===== src/rtl/lsu_stage.sv =====
// Load/store memory-access stage: drives an AHB-style data bus, aligns store lanes,
// extends sub-word loads, and passes non-memory results straight through.
module lsu_stage #(
  parameter int XLEN = 64,
  parameter int AW   = 64
) (
  input  logic            CLK,
  input  logic            RST,
  input  logic            EN,
  input  logic            LOAD,
  input  logic [1:0]      SIZE,
  input  logic            UNSIGNED,
  input  logic [AW-1:0]   address,
  input  logic [XLEN-1:0] value,
  input  logic [XLEN-1:0] alu_res,
  input  logic [4:0]      rd_i,
  input  logic            write_back,
  input  logic            stall,
  input  logic [XLEN-1:0] HRDATA,
  input  logic            HREADY,
  input  logic            HRESP,
  output logic [AW-1:0]   HADDR,
  output logic [XLEN-1:0] HWDATA,
  output logic            HWRITE,
  output logic [2:0]      HSIZE,
  output logic [1:0]      HTRANS,
  output logic [XLEN-1:0] res,
  output logic [4:0]      rd_o,
  output logic            mem_write_back_en,
  output logic            valid_o,
  output logic            busy,
  output logic            misalign,
  output logic            bus_fault
);
  localparam int OW = $clog2(XLEN / 8);

  typedef enum logic [1:0] {S_IDLE, S_ADDR, S_DATA} state_t;

  state_t          state_q, state_d;
  logic [AW-1:0]   haddr_q, haddr_d;
  logic [XLEN-1:0] hwdata_q, hwdata_d;
  logic            hwrite_q, hwrite_d;
  logic [2:0]      hsize_q, hsize_d;
  logic [1:0]      htrans_q, htrans_d;
  logic [XLEN-1:0] res_q, res_d;
  logic [4:0]      rd_q, rd_d;
  logic            wb_q, wb_d;
  logic            valid_q, valid_d;
  logic            mis_q, mis_d;
  logic            flt_q, flt_d;
  logic [4:0]      lrd_q, lrd_d;
  logic            lwb_q, lwb_d;
  logic            lload_q, lload_d;
  logic [1:0]      lsize_q, lsize_d;
  logic            luns_q, luns_d;
  logic [OW-1:0]   loff_q, loff_d;
  logic [XLEN-1:0] ldata_q, ldata_d;

  // Ones in the low 2^sz bytes; a full-width size yields an all-ones mask.
  function automatic logic [XLEN-1:0] lane_mask(input logic [1:0] sz);
    return ~({XLEN{1'b1}} << (8 << sz));
  endfunction

  function automatic logic [XLEN-1:0] extend_load(input logic [XLEN-1:0] d,
                                                  input logic [1:0] sz,
                                                  input logic uns);
    logic [XLEN-1:0] m;
    logic            sgn;
    m   = lane_mask(sz);
    sgn = |(d & m & ~(m >> 1));
    return (d & m) | ((sgn && !uns) ? ~m : '0);
  endfunction

  function automatic logic is_misaligned(input logic [AW-1:0] a, input logic [1:0] sz);
    case (sz)
      2'd0:    return 1'b0;
      2'd1:    return a[0];
      2'd2:    return |a[1:0];
      default: return (XLEN == 32) || (|a[2:0]);
    endcase
  endfunction

  always_comb begin
    state_d  = state_q;
    haddr_d  = haddr_q;
    hwdata_d = hwdata_q;
    hwrite_d = hwrite_q;
    hsize_d  = hsize_q;
    htrans_d = htrans_q;
    res_d    = res_q;
    rd_d     = rd_q;
    wb_d     = wb_q;
    valid_d  = 1'b0;
    mis_d    = 1'b0;
    flt_d    = 1'b0;
    lrd_d    = lrd_q;
    lwb_d    = lwb_q;
    lload_d  = lload_q;
    lsize_d  = lsize_q;
    luns_d   = luns_q;
    loff_d   = loff_q;
    ldata_d  = ldata_q;
    case (state_q)
      S_IDLE: begin
        if (!stall) begin
          if (!EN) begin
            res_d   = alu_res;
            rd_d    = rd_i;
            wb_d    = write_back;
            valid_d = 1'b1;
          end else if (is_misaligned(address, SIZE)) begin
            mis_d   = 1'b1;
            valid_d = 1'b1;
            wb_d    = 1'b0;
            rd_d    = rd_i;
          end else begin
            haddr_d  = address;
            hwrite_d = ~LOAD;
            hsize_d  = {1'b0, SIZE};
            htrans_d = 2'b10;
            lrd_d    = rd_i;
            lwb_d    = write_back;
            lload_d  = LOAD;
            lsize_d  = SIZE;
            luns_d   = UNSIGNED;
            loff_d   = address[OW-1:0];
            ldata_d  = value & lane_mask(SIZE);
            state_d  = S_ADDR;
          end
        end
      end
      S_ADDR: begin
        if (HREADY) begin
          htrans_d = 2'b00;
          if (!lload_q) hwdata_d = ldata_q << {loff_q, 3'b000};
          state_d  = S_DATA;
        end
      end
      S_DATA: begin
        if (HREADY) begin
          valid_d = 1'b1;
          rd_d    = lrd_q;
          state_d = S_IDLE;
          if (HRESP) begin
            flt_d = 1'b1;
            wb_d  = 1'b0;
          end else if (lload_q) begin
            res_d = extend_load(HRDATA >> {loff_q, 3'b000}, lsize_q, luns_q);
            wb_d  = lwb_q;
          end else begin
            res_d = '0;
            wb_d  = 1'b0;
          end
        end
      end
      default: state_d = S_IDLE;
    endcase
  end

  always_ff @(posedge CLK) begin
    if (RST) begin
      state_q  <= S_IDLE;
      haddr_q  <= '0;
      hwdata_q <= '0;
      hwrite_q <= 1'b0;
      hsize_q  <= '0;
      htrans_q <= 2'b00;
      res_q    <= '0;
      rd_q     <= '0;
      wb_q     <= 1'b0;
      valid_q  <= 1'b0;
      mis_q    <= 1'b0;
      flt_q    <= 1'b0;
    end else begin
      state_q  <= state_d;
      haddr_q  <= haddr_d;
      hwdata_q <= hwdata_d;
      hwrite_q <= hwrite_d;
      hsize_q  <= hsize_d;
      htrans_q <= htrans_d;
      res_q    <= res_d;
      rd_q     <= rd_d;
      wb_q     <= wb_d;
      valid_q  <= valid_d;
      mis_q    <= mis_d;
      flt_q    <= flt_d;
    end
  end

  // Access context is only consumed while busy, so it needs no reset.
  always_ff @(posedge CLK) begin
    lrd_q   <= lrd_d;
    lwb_q   <= lwb_d;
    lload_q <= lload_d;
    lsize_q <= lsize_d;
    luns_q  <= luns_d;
    loff_q  <= loff_d;
    ldata_q <= ldata_d;
  end

  assign HADDR             = haddr_q;
  assign HWDATA            = hwdata_q;
  assign HWRITE            = hwrite_q;
  assign HSIZE             = hsize_q;
  assign HTRANS            = htrans_q;
  assign res               = res_q;
  assign rd_o              = rd_q;
  assign mem_write_back_en = wb_q;
  assign valid_o           = valid_q;
  assign busy              = (state_q != S_IDLE);
  assign misalign          = mis_q;
  assign bus_fault         = flt_q;
endmodule


===== config.mk =====
export PLATFORM = asap7
export DESIGN_NAME = lsu_stage
export DESIGN_NICKNAME = d
export VERILOG_FILES = /design/src/rtl/lsu_stage.sv
export SDC_FILE = /design/constraint.sdc
export NUM_CORES = 1
export LEC_CHECK = 0
export BUFFER_PORTS_ARGS = -buffer_cell BUFx2_ASAP7_75t_R
export CAP_MARGIN = 30
export CELL_PAD_IN_SITES_DETAIL_PLACEMENT = 0
export CELL_PAD_IN_SITES_GLOBAL_PLACEMENT = 1
export CORE_MARGIN = 1
export CORE_UTILIZATION = 30
export CORNER = TC
export DETAILED_ROUTE_END_ITERATION = 10
export HOLD_SLACK_MARGIN = 2.0
export PLACE_DENSITY_LB_ADDON = 0.08
export SYNTH_ARGS = -nofsm -noshare
export SYNTH_HDL_FRONTEND = slang
export SYNTH_SLANG_ARGS = --single-unit

===== constraint.sdc =====
# times in ps, capacitances in fF
create_clock -name CLK -period 408 [get_ports CLK]
set_input_delay 40.8 -clock CLK [delete_from_list [all_inputs] [get_ports CLK]]
set_output_delay 40.8 -clock CLK [all_outputs]
set_load 2 [all_outputs]

===== asap7_excerpts/config.mk =====
# Excerpt of asap7/config.mk
# A value set with ?= is a default, which the design's own settings replace.
export DONT_USE_CELLS          = *x1p*_ASAP7* *xp*_ASAP7*
export DONT_USE_CELLS          += SDF* ICG*
export IO_PLACER_H             ?= M4
export IO_PLACER_V             ?= M5
export MIN_ROUTING_LAYER       ?= M2
export MIN_CLK_ROUTING_LAYER   ?= M4
export MAX_ROUTING_LAYER       ?= M7

===== asap7_excerpts/tech.lef =====
# Excerpt of asap7/lef/asap7_tech_1x_201209.lef
LAYER M1
  TYPE ROUTING ;
  DIRECTION VERTICAL ;
  PITCH 0.036 ;
  WIDTH 0.018 ;
END M1
LAYER M2
  TYPE ROUTING ;
  DIRECTION HORIZONTAL ;
  WIDTH 0.018 ;
  PITCH 0.045 0.036 ;
END M2
LAYER M3
  TYPE ROUTING ;
  DIRECTION VERTICAL ;
  PITCH 0.036 ;
  WIDTH 0.018 ;
END M3
LAYER M4
  TYPE ROUTING ;
  DIRECTION HORIZONTAL ;
  PITCH 0.048 ;
  WIDTH 0.024 ;
END M4
LAYER M5
  TYPE ROUTING ;
  DIRECTION VERTICAL ;
  PITCH 0.048 ;
  WIDTH 0.024 ;
END M5
LAYER M6
  TYPE ROUTING ;
  DIRECTION HORIZONTAL ;
  PITCH 0.064 ;
  WIDTH 0.032 ;
END M6
LAYER M7
  TYPE ROUTING ;
  DIRECTION VERTICAL ;
  PITCH 0.064 ;
  WIDTH 0.032 ;
  TYPE ROUTING ;
  DIRECTION VERTICAL ;
END M7
# Excerpt of asap7/lef/asap7sc7p5t_28_R_1x_220121a.lef
SITE asap7sc7p5t
  CLASS CORE ;
  SIZE 0.054 BY 0.270 ;
END asap7sc7p5t

===== asap7_excerpts/setRC.tcl =====
# Excerpt of asap7/setRC.tcl
# Resistance in kohm and capacitance in fF, per um of wire. Final timing uses extracted values instead.
set_layer_rc -layer M2 -resistance 4.62311E-02 -capacitance 1.84542E-01
set_layer_rc -layer M3 -resistance 3.63251E-02 -capacitance 1.53955E-01
set_layer_rc -layer M4 -resistance 2.03083E-02 -capacitance 1.89434E-01
set_layer_rc -layer M5 -resistance 1.93005E-02 -capacitance 1.71593E-01
set_layer_rc -layer M6 -resistance 1.18619E-02 -capacitance 1.76146E-01
set_layer_rc -layer M7 -resistance 1.25311E-02 -capacitance 1.47030E-01
set_wire_rc -signal -resistance 3.23151E-02 -capacitance 1.73323E-01
set_wire_rc -clock -resistance 5.13971E-02 -capacitance 1.44549E-01

===== asap7_excerpts/cells.lib =====
/* An excerpt, not the whole library; the values are those that the flow read. It holds, for a
   selection of cell families, the type with the most total area after synthesis of run 1. Some
   cells of the worst setup path after synthesis of run 1 are included. Some of that path's arcs
   have their delay table, with only the index points near the path's slews and loads. Where several
   tables fit an arc's edges, the slowest sets its delay; tables that set no delay on this path are
   left out. All files have the units and conditions of the first. Other cells, attributes and
   tables are omitted. */
/* asap7/lib/NLDM/asap7sc7p5t_AO_RVT_TT_nldm_211120.lib.gz */
library (asap7sc7p5t_AO_RVT_TT_nldm_211120) {
  delay_model : table_lookup;
  capacitive_load_unit (1,ff);
  leakage_power_unit : "1pW";
  time_unit : "1ps";
  voltage_unit : "1V";
  input_threshold_pct_fall : 50;
  input_threshold_pct_rise : 50;
  nom_temperature : 25;
  nom_voltage : 0.7;
  output_threshold_pct_fall : 50;
  output_threshold_pct_rise : 50;
  slew_lower_threshold_pct_fall : 10;
  slew_lower_threshold_pct_rise : 10;
  slew_upper_threshold_pct_fall : 90;
  slew_upper_threshold_pct_rise : 90;
  operating_conditions (PVT_0P7V_25C) {
    process : 1;
    temperature : 25;
    voltage : 0.7;
  }
  lu_table_template (delay_template_7x7_x1) {
    variable_1 : input_net_transition;
    variable_2 : total_output_net_capacitance;
  }
  cell (AO21x1_ASAP7_75t_R) {
    area : 0.08748;
    leakage_power () {
      value : 121.333;
    }
    pin (Y) {
      direction : output;
      function : "(A1 * A2) + (B)";
    }
    pin (A1) {
      direction : input;
      capacitance : 0.556025;
    }
    pin (A2) {
      direction : input;
      capacitance : 0.57002;
    }
    pin (B) {
      direction : input;
      capacitance : 0.570737;
    }
  }
  cell (AOI221x1_ASAP7_75t_R) {
    area : 0.20412;
    pin (Y) {
      direction : output;
      function : "(!A1 * !B1 * !C) + (!A1 * !B2 * !C) + (!A2 * !B1 * !C) + (!A2 * !B2 * !C)";
      timing () {
        related_pin : "A2";
        timing_sense : negative_unate;
        timing_type : combinational;
        when : "(A1 * B1 * !B2 * !C)";
        cell_rise (delay_template_7x7_x1) {
          index_1 ("10, 20, 40");
          index_2 ("0.72, 1.44");
          values ( \
            "15.8554, 20.0742", \
            "18.1658, 22.3926", \
            "21.5307, 26.2308" \
          );
        }
      }
    }
    pin (A1) {
      direction : input;
      capacitance : 0.882277;
    }
    pin (A2) {
      direction : input;
      capacitance : 0.835462;
    }
    pin (B1) {
      direction : input;
      capacitance : 0.88196;
    }
    pin (B2) {
      direction : input;
      capacitance : 0.841105;
    }
    pin (C) {
      direction : input;
      capacitance : 0.869254;
    }
  }
}
/* asap7/lib/NLDM/asap7sc7p5t_INVBUF_RVT_TT_nldm_220122.lib.gz */
library (asap7sc7p5t_INVBUF_RVT_TT_nldm_211120) {
  lu_table_template (delay_template_7x7_x1) {
    variable_1 : input_net_transition;
    variable_2 : total_output_net_capacitance;
  }
  cell (BUFx6f_ASAP7_75t_R) {
    area : 0.1458;
    pin (Y) {
      direction : output;
      function : "A";
      timing () {
        related_pin : "A";
        timing_sense : positive_unate;
        timing_type : combinational;
        cell_rise (delay_template_7x7_x1) {
          index_1 ("20, 40, 80");
          index_2 ("2.88, 5.76, 11.52");
          values ( \
            "19.7255, 22.1322, 26.3731", \
            "24.7103, 27.1907, 31.4782", \
            "31.5073, 34.1041, 38.4662" \
          );
        }
      }
    }
    pin (A) {
      direction : input;
      capacitance : 1.20287;
    }
  }
}
/* asap7/lib/NLDM/asap7sc7p5t_OA_RVT_TT_nldm_211120.lib.gz */
library (asap7sc7p5t_OA_RVT_TT_nldm_211120) {
  cell (OA211x2_ASAP7_75t_R) {
    area : 0.11664;
    leakage_power () {
      value : 158.446;
    }
    pin (Y) {
      direction : output;
      function : "(A1 * B * C) + (A2 * B * C)";
    }
    pin (A1) {
      direction : input;
      capacitance : 0.488092;
    }
    pin (A2) {
      direction : input;
      capacitance : 0.516908;
    }
    pin (B) {
      direction : input;
      capacitance : 0.393812;
    }
    pin (C) {
      direction : input;
      capacitance : 0.404454;
    }
  }
}
/* asap7/lib/NLDM/asap7sc7p5t_SEQ_RVT_TT_nldm_220123.lib */
library (asap7sc7p5t_SEQ_RVT_TT_nldm_220123) {
  lu_table_template (delay_template_7x7) {
    variable_1 : input_net_transition;
    variable_2 : total_output_net_capacitance;
  }
  cell (DFFHQNx1_ASAP7_75t_R) {
    area : 0.2916;
    leakage_power () {
      value : 229.737;
    }
    pin (QN) {
      direction : output;
      function : "IQN";
      timing () {
        related_pin : "CLK";
        timing_sense : non_unate;
        timing_type : rising_edge;
        cell_rise (delay_template_7x7) {
          index_1 ("5, 10");
          index_2 ("2.88, 5.76, 11.52");
          values ( \
            "59.6949, 73.0025, 96.6372", \
            "61.4278, 74.7336, 98.3684" \
          );
        }
      }
    }
    pin (CLK) {
      direction : input;
      capacitance : 0.474736;
    }
    pin (D) {
      direction : input;
      capacitance : 0.558822;
    }
    ff (IQN,IQNN) {
      clocked_on : "CLK";
      next_state : "!D";
    }
  }
}
/* asap7/lib/NLDM/asap7sc7p5t_SIMPLE_RVT_TT_nldm_211120.lib.gz */
library (asap7sc7p5t_SIMPLE_RVT_TT_nldm_211120) {
  lu_table_template (delay_template_7x7_x1) {
    variable_1 : input_net_transition;
    variable_2 : total_output_net_capacitance;
  }
  cell (AND5x1_ASAP7_75t_R) {
    area : 0.11664;
    pin (Y) {
      direction : output;
      function : "(A * B * C * D * E)";
      timing () {
        related_pin : "C";
        timing_sense : positive_unate;
        timing_type : combinational;
        cell_rise (delay_template_7x7_x1) {
          index_1 ("20, 40, 80");
          index_2 ("5.76, 11.52");
          values ( \
            "62.0912, 85.6268", \
            "65.6967, 89.2544", \
            "71.9429, 95.6734" \
          );
        }
      }
    }
    pin (A) {
      direction : input;
      capacitance : 0.515454;
    }
    pin (B) {
      direction : input;
      capacitance : 0.467662;
    }
    pin (C) {
      direction : input;
      capacitance : 0.466734;
    }
    pin (D) {
      direction : input;
      capacitance : 0.468173;
    }
    pin (E) {
      direction : input;
      capacitance : 0.505024;
    }
  }
  cell (NOR2x1_ASAP7_75t_R) {
    area : 0.08748;
    pin (Y) {
      direction : output;
      function : "(!A * !B)";
      timing () {
        related_pin : "A";
        timing_sense : negative_unate;
        timing_type : combinational;
        cell_fall (delay_template_7x7_x1) {
          index_1 ("5, 10, 20, 40");
          index_2 ("0.72, 1.44");
          values ( \
            "8.83461, 11.2902", \
            "10.4794, 12.9493", \
            "13.661, 16.4268", \
            "18.1092, 21.9899" \
          );
        }
      }
    }
    pin (A) {
      direction : input;
      capacitance : 1.00136;
    }
    pin (B) {
      direction : input;
      capacitance : 1.01718;
    }
  }
}

## Use of the excerpt's cells after synthesis of run 1

Cells by type:

| cell type | count | total area (sq um) |
|---|---|---|
| DFFHQNx1 | 284 | 82.814 |
| OA211x2 | 215 | 25.078 |
| AO21x1 | 151 | 13.209 |
| NOR2x1 | 38 | 3.324 |
| BUFx6f | 16 | 2.333 |
| AOI221x1 | 2 | 0.408 |
| AND5x1 | 2 | 0.233 |
| other types (33) | 1281 | 113.826 |
| all cells | 1989 | 241.226 |

## Slew, load and delay along the worst setup path after synthesis of run 1

No wires, ideal clock.

- Kind: reg2reg
- Clock arrival at the launching flip-flop: 0.0 ps

Arc by arc:

| cell type | timing arc | transitions | input slew (ps) | load capacitance (fF) | cell delay (ps) |
|---|---|---|---|---|---|
| DFFHQNx1 | CLK -> QN | rise -> rise | 0.0 | 5.42 | 69.7 |
| BUFx6f | A -> Y | rise -> rise | 58.0 | 6.22 | 30.6 |
| NOR2x1 | A -> Y | rise -> fall | 15.0 | 0.57 | 11.5 |
| AO21x1 | B -> Y | fall -> fall | 11.0 | 0.84 | 22.8 |
| AOI221x1 | A2 -> Y | fall -> rise | 10.7 | 1.06 | 18.0 |
| AND5x1 | C -> Y | rise -> rise | 24.6 | 1.99 | 47.5 |
| AO211x2 | C -> Y | rise -> rise | 27.6 | 4.57 | 36.0 |
| BUFx6f | A -> Y | rise -> rise | 26.5 | 4.83 | 23.0 |
| OA211x2 | A1 -> Y | rise -> rise | 11.9 | 0.56 | 25.5 |

- Arrival time: 284.6 ps
- Required time: 387.9 ps
- Path slack: 103.2 ps

==> results of run 1 <==
-- layout make-up --
class,count,area (µm²)
fillers,4212,487
multi-input cells,1215,130
flip-flops and latches,284,82.9
repair buffers,876,66.1
inverters,306,13.5
clock buffers,30,7.61
well taps,261,7.61
clock inverters,4,0.437
tie cells,2,0.0875
-- per-layer routing --
metal  GRT usage (%)  vias to the layer above
M7                 0                        -
M6                 0                        0
M5              2.98                        0
M4              2.80                      331
M3              22.0                     1240
M2              25.8                    12000
M1                 -                     8289
-- report_power, final --
| part | leakage (µW) | internal (µW) | switching (µW) |
|---|---|---|---|
| Combinational | 0.208 | 445 | 518 |
| Sequential | 0.0636 | 933 | 51.2 |
| Clock | 0.0123 | 394 | 330 |
-- placed cells by master, fill, tap and decap left out, types with 38 or more instances in the layout --
| cell | instances |
|---|---|
| BUFx2 | 837 |
| INVx1 | 301 |
| DFFHQNx1 | 281 |
| OA211x2 | 215 |
| AO21x1 | 150 |
| NAND2x1 | 112 |
| AND2x2 | 108 |
| AND3x1 | 106 |
| AOI21x1 | 100 |
| OR2x2 | 81 |
| AO221x1 | 71 |
| AOI22x1 | 54 |
| AO21x2 | 41 |
| OA21x2 | 41 |
| NOR2x1 | 38 |
-- sequential cells by signal (all words and copies together), names as in the netlist, 2 cells and up --
register / flops
HADDR: 64
HSIZE: 2
HWDATA: 64
ldata_q: 64
loff_q: 3
lrd_q: 5
lsize_q: 2
rd_o: 5
res: 64
state_q: 2
-- critical path, delay by kind of cell (launching register included) --
kind	cells	cell delay [ps]
buf+inv	1	39
simple gates	2	62
flops	1	70
compound gates	4	133
-- path summary, 6_finish.rpt --
| check | slack, ps | end | startpoint | cells past startpoint |
|---|---|---|---|---|
| max | 16 | HWDATA[50] | loff_q[1] | 7 |
| min | 6 | ldata_q[38] | value[38] | 4 |
| max reg2reg | 16 | HWDATA[50] | loff_q[1] | 7 |
| min reg2reg | 59 | HSIZE[0] | HSIZE[0] | 1 |
-- logic make-up after synthesis --
group / after synthesis
AOI/OAI and AO/OA: 744
buffers and inverters: 489
and+or+nand+nor: 471
DFF: 284
other: 1
-- repair_timing --
action                                 CTS  global route
endpoints found under the hold margin  212             7
setup buffers                            0             0
hold buffers                           351             7
-- metrics by stage --
step / cells / total power [µW] / area (µm²) / hold slack, ps
after floorplan: 1990 / 1720 / 241 / 49.0
after global placement: 2586 / 1910 / 274 / 58.8
after detailed placement: 2586 / 1910 / 274 / 58.6
after CTS: 2971 / 2680 / 307 / 2.05
after global routing: 2978 / 2750 / 308 / 2.25
final: 2978 / 2670 / 308 / 6.02
==> results.cfg, run 1 <==
[synthesis]
yosys_register_bits = 284
synthDistinctLibCells = 40
syn-cell-area_um2 = 241
ys_warn_count = 1
synth_area_per_cell_um2 = 0.121
synth_compound_area_share_pct = 36.4
synth_ff_type = DFFHQNx1
synth_comb_area_leader = compound AO/OA/AOI/OAI gates
synth_top_area_share_pct = 34.3
synthAdderAreaFrac_pct = 0
async_flop_share_pct = 0
synth_cells = 1989
seq_area_frac_synth_pct = 34.3
synth_xor_area_share_pct = 0
synth-simple-area-share_pct = 17.3
yosysMostFrequentCell = INVx1
synthTopCellsByCount = 302 x INVx1, 284 x DFFHQNx1, 215 x OA211x2
synth.area.top_cells = DFFHQNx1 34%, OA211x2 10%, AO21x1 5.5%
synth_area_leader_cell = DFFHQNx1

[clock_tree]
root_buffer = BUFx8
cts.sinks = 284
cts_tree = built
clk_path_buf_depth = 3
cts_resized = 0
clkTransAtPathRegs_ps = 17
h-tree-depth = 1
worstSkewPairLatency_ps = 93
cts_buffers = 19

[worst_setup_path]
max_stage_delay_ps = 70
required_ps = 491
critical_path.cell_chain = BUFx10 -> NAND2x1 -> OA211x2 -> AO21x1 -> OR2x2 -> AO21x1 -> OA211x2
cp-start-kind = register
cp-end-kind = register
critical_path_class = reg2reg
crit_path_max_fanout = 126
cp.arrival_ps = 475
cp_slowest_cell = DFFHQNx3

[min_path]
hold_class = in2reg

[floorplan]
core-area_um2 = 795
die_height_um = 30.4
fp.dieW_um = 30.4
rows = 104
start_util_pct = 30.4
ios = 480
die_area_um2 = 921

[drt]
drtAntennaViolNets = 0
routed.top_layer = M5
dr_wl_m4_um = 668
num_vias = 21800
finalWirelength_um = 8770
wl_m3_um = 4100
m2_length_um = 3610
routedWlPerCell_um = 2.95
drc = 0
viasPerCell = 7.33
dr.first_iter.drc_count = 539
drt-pass1-iter-count = 4

[placement]
numPortBuffers = 477
dpl.hpwl_um = 6520
place_congestion = 0.565
dp_slack_ps = 27.5

[timing]
rsz0062_at_grt = false
period_minus_slack_ps = 392
fmax_mhz = 2550
worst_pin_slew_ps = 262
fin_worst_skew_ps = 10.1
slew_headroom_pct = 18.2
period_share_pct = 96.1
tns_ps = 0
setup_viol = 0
final_hold_viol_count = 0
fin_ws_ps = 15.9
drv_slew = 0

[global_route]
grt_max_degree = 127
grt_first_pass_wirelength_um = 12600
overflow = 0
grt_pass1_vias = 19900
track_usage_pct = 11.0

[layout]
fin_util_pct = 38.7
nets = 2976
area_growth_pct = 27.6
drive_above_1_share_pct = 52.2
diodes = 0

[pwr]
p_leak_uw = 0.284
p_per_area_nw_per_um2 = 8680
ir_worst_vdd_mv = 3.05

[run]
cap_viol_max_count = 0

[status]
status = completed
(Power assumes the default switching activity.)
==> run 2, diff against run 1 <==
--- a/config.mk
+++ b/config.mk
@@ -5,7 +5,7 @@
 export SDC_FILE = /design/constraint.sdc
 export NUM_CORES = 1
 export LEC_CHECK = 0
-export BUFFER_PORTS_ARGS = -buffer_cell BUFx2_ASAP7_75t_R
+export BUFFER_PORTS_ARGS = -buffer_cell BUFx4_ASAP7_75t_R
 export CAP_MARGIN = 30
 export CELL_PAD_IN_SITES_DETAIL_PLACEMENT = 0
 export CELL_PAD_IN_SITES_GLOBAL_PLACEMENT = 1
==> results.cfg, run 2 (synthesis gave the netlist of run 1 again) <==
[worst_setup_path]
r2r_start = loff_q[0]
worstRegToRegCells = 7
cp_num_buf_inv = 1
critical_path.cell_chain = BUFx3 -> AND2x2 -> AO21x1 -> OA221x2 -> AND3x1 -> AO211x2 -> OA211x2
cp.arrival_ps = 471
cp_slowest_cell = DFFHQNx3
cp-start-kind = register
critical-path-top-delay-family = compound AO/OA/AOI/OAI gates
max_stage_delay_ps = 99
r2r_end = res[59]
cp-end-kind = register
r2r_slack_ps = 16
required_ps = 487
crit_path_max_fanout = 32
critical_path_class = reg2reg

[min_path]
whs_path_depth = 4
hold_class = in2reg
hold_start = value[27]
hold_end = ldata_q[27]

[timing]
rsz0062_at_grt = false
drv_slew = 0
tns_ps = 0
fmax_mhz = 2550
slew_headroom_pct = 30.2
period_share_pct = 96.0
fin_worst_skew_ps = 9.62
period_minus_slack_ps = 392
final_hold_viol_count = 0
setup_viol = 0
worst_pin_slew_ps = 223

[global_route]
grt_max_degree = 115
grt_first_pass_wirelength_um = 12300
overflow = 0
grt_pass1_vias = 19300
track_usage_pct = 10.8

[floorplan]
rows = 104
die_area_um2 = 921
core-area_um2 = 795
fp.dieW_um = 30.4
die_height_um = 30.4
ios = 480
start_util_pct = 30.4

[clock_tree]
cts.sinks = 284
cts_resized = 0
clkTransAtPathRegs_ps = 18
h-tree-depth = 1
worstSkewPairLatency_ps = 92
post_cts.repair.setup_buffers = 0
cts_buffers = 19
cts_tree = built
root_buffer = BUFx8
hold_buffers = 241
clk_path_buf_depth = 3

[drt]
drc = 0
routedWlPerCell_um = 3.00
num_vias = 21400
drtAntennaViolNets = 0
dr.first_iter.drc_count = 443
drt-pass1-iter-count = 4
finalWirelength_um = 8630
viasPerCell = 7.44

[pwr]
p_leak_uw = 0.308
ir_worst_vdd_mv = 3.62
p_per_area_nw_per_um2 = 8570

[layout]
stdcell_count = 2878
stdcell_area_um2 = 314
area_growth_pct = 30.4
layout_commonest_cell = BUFx4
layout_common_cells = 477 x BUFx4, 301 x INVx1, 281 x DFFHQNx1
diodes = 0
fill_cells = 4090
drive_above_1_share_pct = 50.4
nets = 2876

[placement]
dpl_cell_area_um2 = 288
place_congestion = 0.571
numPortBuffers = 477
dp.cells = 2591
dpl.hpwl_um = 6510

[status]
status = completed

[run]
cap_viol_max_count = 0
==> run 2: changes by cell type in the layout (fill, tap and decap cells not counted) <==
cell / delta
BUFx4: +477
BUFx3: +5
BUFx2: -584
INVx5: -1
INVx3: +4
BUFx6f: -1
==> run 2: per-layer routing <==
layer	wire length, µm	vias to the layer above	track usage, %
M7	0	-	0
M6	0	0	0
M5	430	0	3.22
M4	700	331	2.75
M3	4000	1338	21.2
M2	3500	11600	25.5
M1	-	8089	-
==> run 2: tightest hold or removal path: cells and delay by family <==
kind            cells  cell delay (ps)
compound gates      1               17
buf+inv             2               39
simple gates        1               16
==> run 2: per-stage QoR <==
stage               setup WS, ps  util [%]  hold slack [ps]  power, µW
floorplan                    103         -             49.0       1720
finish                      16.1      39.6             7.94       2690
global placement            31.9      36.2             58.7       1960
detailed placement          31.6      36.2             58.0       1960
global route                11.6      39.6             2.01       2780
CTS                         32.7      39.5             2.03       2710
==> run 2: final cells by class <==
| cell class | instances | area [µm²] | area share (%) |
|---|---|---|---|
| Multi-Input combinational cell | 1215 | 130 | 41.2 |
| Clock inverter | 7 | 0.627 | 0.199 |
| Clock buffer | 27 | 7.49 | 2.38 |
| Sequential cell | 284 | 82.9 | 26.4 |
| Tie cell | 2 | 0.0875 | 0.0278 |
| Inverter | 306 | 13.5 | 4.29 |
| Tap cell | 261 | 7.61 | 2.42 |
| Timing Repair Buffer | 776 | 72.6 | 23.1 |
==> run 2: how the worst max path moves through the flow <==
| stage | from | endpoint | slack (ps) | cells after the start |
|---|---|---|---|---|
| 2_1_floorplan | loff_q[0] | res[62] | 103 | 8 |
| 3_3_place_gp | loff_q[1] | res[57] | 32 | 6 |
| 3_5_place_dp | loff_q[1] | res[60] | 32 | 6 |
| 4_1_cts | loff_q[1] | res[37] | 33 | 6 |
| 5_1_grt | loff_q[0] | res[57] | 12 | 7 |
| 6_report | loff_q[0] | res[59] | 16 | 7 |
==> run 2: where the power goes <==
group,total (µW),switching (µW),internal [µW]
Clock,722,327,395
Sequential,983,50.7,932
Combinational,989,515,474
Total,2690,892,1800
==> run 3, diff against run 2 <==
--- a/config.mk
+++ b/config.mk
@@ -14,6 +14,7 @@
 export CORNER = TC
 export DETAILED_ROUTE_END_ITERATION = 10
 export HOLD_SLACK_MARGIN = 2.0
+export MAX_ROUTING_LAYER = M5
 export PLACE_DENSITY_LB_ADDON = 0.08
 export SYNTH_ARGS = -nofsm -noshare
 export SYNTH_HDL_FRONTEND = slang
==> results.cfg, run 3 (synthesis gave the netlist of run 1 again) <==
[drt]
wl_m3_um = 3940
m2_length_um = 3610
routed.top_layer = M5
drc = 0
drt-pass1-iter-count = 5
viasPerCell = 7.34
routedWlPerCell_um = 3.01
dr.first_iter.drc_count = 633
drtAntennaViolNets = 0
num_vias = 21100
finalWirelength_um = 8650
dr_wl_m4_um = 642

[pwr]
p_per_area_nw_per_um2 = 8570
p_leak_uw = 0.308
ir_worst_vdd_mv = 4.50

[clock_tree]
cts_tree = built
cts.sinks = 284
root_buffer = BUFx8
cts_buffers = 19
clkTransAtPathRegs_ps = 19
clk_path_buf_depth = 3
h-tree-depth = 1
cts_resized = 0
worstSkewPairLatency_ps = 91

[worst_setup_path]
cp-start-kind = register
r2r_start = loff_q[1]
critical_path.cell_chain = BUFx10 -> OA211x2 -> AO21x1 -> OR2x2 -> AO21x1 -> OA211x2
crit_path_max_fanout = 117
critical-path-top-delay-family = compound AO/OA/AOI/OAI gates
cp_slowest_cell = DFFHQNx3
r2r_slack_ps = 4
startpoint = loff_q[1]
required_ps = 491
r2r_end = HWDATA[50]
endpoint = HWDATA[50]
cp-end-kind = register
cp_num_buf_inv = 1
cp.arrival_ps = 487
path_depth = 6
max_stage_delay_ps = 89
critical_path_class = reg2reg
worstRegToRegCells = 6

[timing]
final_hold_viol_count = 0
fin_worst_skew_ps = 7.99
setup_viol = 0
fmax_mhz = 2480
period_share_pct = 98.9
rsz0062_at_grt = false
drv_slew = 0
slew_headroom_pct = 14.6
tns_ps = 0
worst_pin_slew_ps = 273
period_minus_slack_ps = 404

[layout]
fin_util_pct = 39.6
layout_commonest_cell = BUFx4
drive_above_1_share_pct = 50.3
diodes = 0
seq_area_um2 = 82.9
area_growth_pct = 30.5
nets = 2876
fill_cells = 4067
multi_input_area_um2 = 130
layout_common_cells = 477 x BUFx4, 301 x INVx1, 281 x DFFHQNx1

[placement]
numPortBuffers = 477
place_congestion = 0.643
dpl.hpwl_um = 6430

[floorplan]
die_height_um = 30.4
rows = 104
ios = 480
core-area_um2 = 795
fp.dieW_um = 30.4
die_area_um2 = 921
start_util_pct = 30.4

[global_route]
grt_first_pass_wirelength_um = 12400
track_usage_pct = 14.2
grt_pass1_vias = 19200
overflow = 0
grt_max_degree = 118

[run]
cap_viol_max_count = 0

[min_path]
whs_path_depth = 4
hold_class = in2reg

[status]
status = completed
-- run 3: cell count changes in the layout (fill, tap and decap cells not counted), sizes merged --
| cell | previous run | this run |
|---|---|---|
| INV | 313 | 309 |
| CKINVDC | 0 | 2 |
| BUF | 803 | 802 |
-- run 3: metrics by stage --
stage               instances  hold WS [ps]  power [µW]  area [µm²]  setup WS (ps)
finish                   2875          7.72        2700         315           4.33
global route             2875          2.25        2780         315           16.6
detailed placement       2585          58.5        1960         288           32.3
floorplan                1990          49.0        1720         241            103
CTS                      2873          2.24        2710         315           32.6
global placement         2585          58.6        1950         288           33.1
-- run 3: power by group --
part           internal [µW]  switching [µW]  leakage (µW)
combinational            476             517         0.232
sequential               933            48.7        0.0636
clock                    395             329        0.0124
-- run 3: routing by layer --
metal / up-vias / global-route usage (%)
M1: 8086 / -
M4: 332 / 2.97
M3: 1199 / 21.1
M6: 0 / -
M7: - / -
M2: 11500 / 25.8
M5: 0 / 3.40
-- run 3: worst reg2reg max path, stage by stage, from the launching register on --
cell and delay (ps):
DFFHQNx3 89, BUFx10 43, OA211x2 154, AO21x1 29, OR2x2 25, AO21x1 21
OA211x2 35
-- run 3: layout make-up --
cell class,instances,area share [%]
Tie cell,2,0.0278
Clock inverter,5,0.315
Sequential cell,284,26.3
Tap cell,261,2.42
Inverter,306,4.28
Multi-Input combinational cell,1215,41.2
Clock buffer,26,2.36
Timing Repair Buffer,776,23.1
-- run 3: how the worst min path moves through the flow --
stage	start	endpoint	slack [ps]
2_1_floorplan	rd_i[2]	lrd_q[2]	49
3_3_place_gp	HWRITE	HWRITE	59
3_5_place_dp	HWRITE	HWRITE	58
4_1_cts	value[26]	ldata_q[26]	2
5_1_grt	value[24]	ldata_q[24]	2
6_report	value[32]	ldata_q[32]	8
-- run 3: repair_timing --
action / in CTS / in global routing
endpoints found under the hold margin: 174 / 2
hold buffers: 257 / 2
setup buffers: 0 / 0
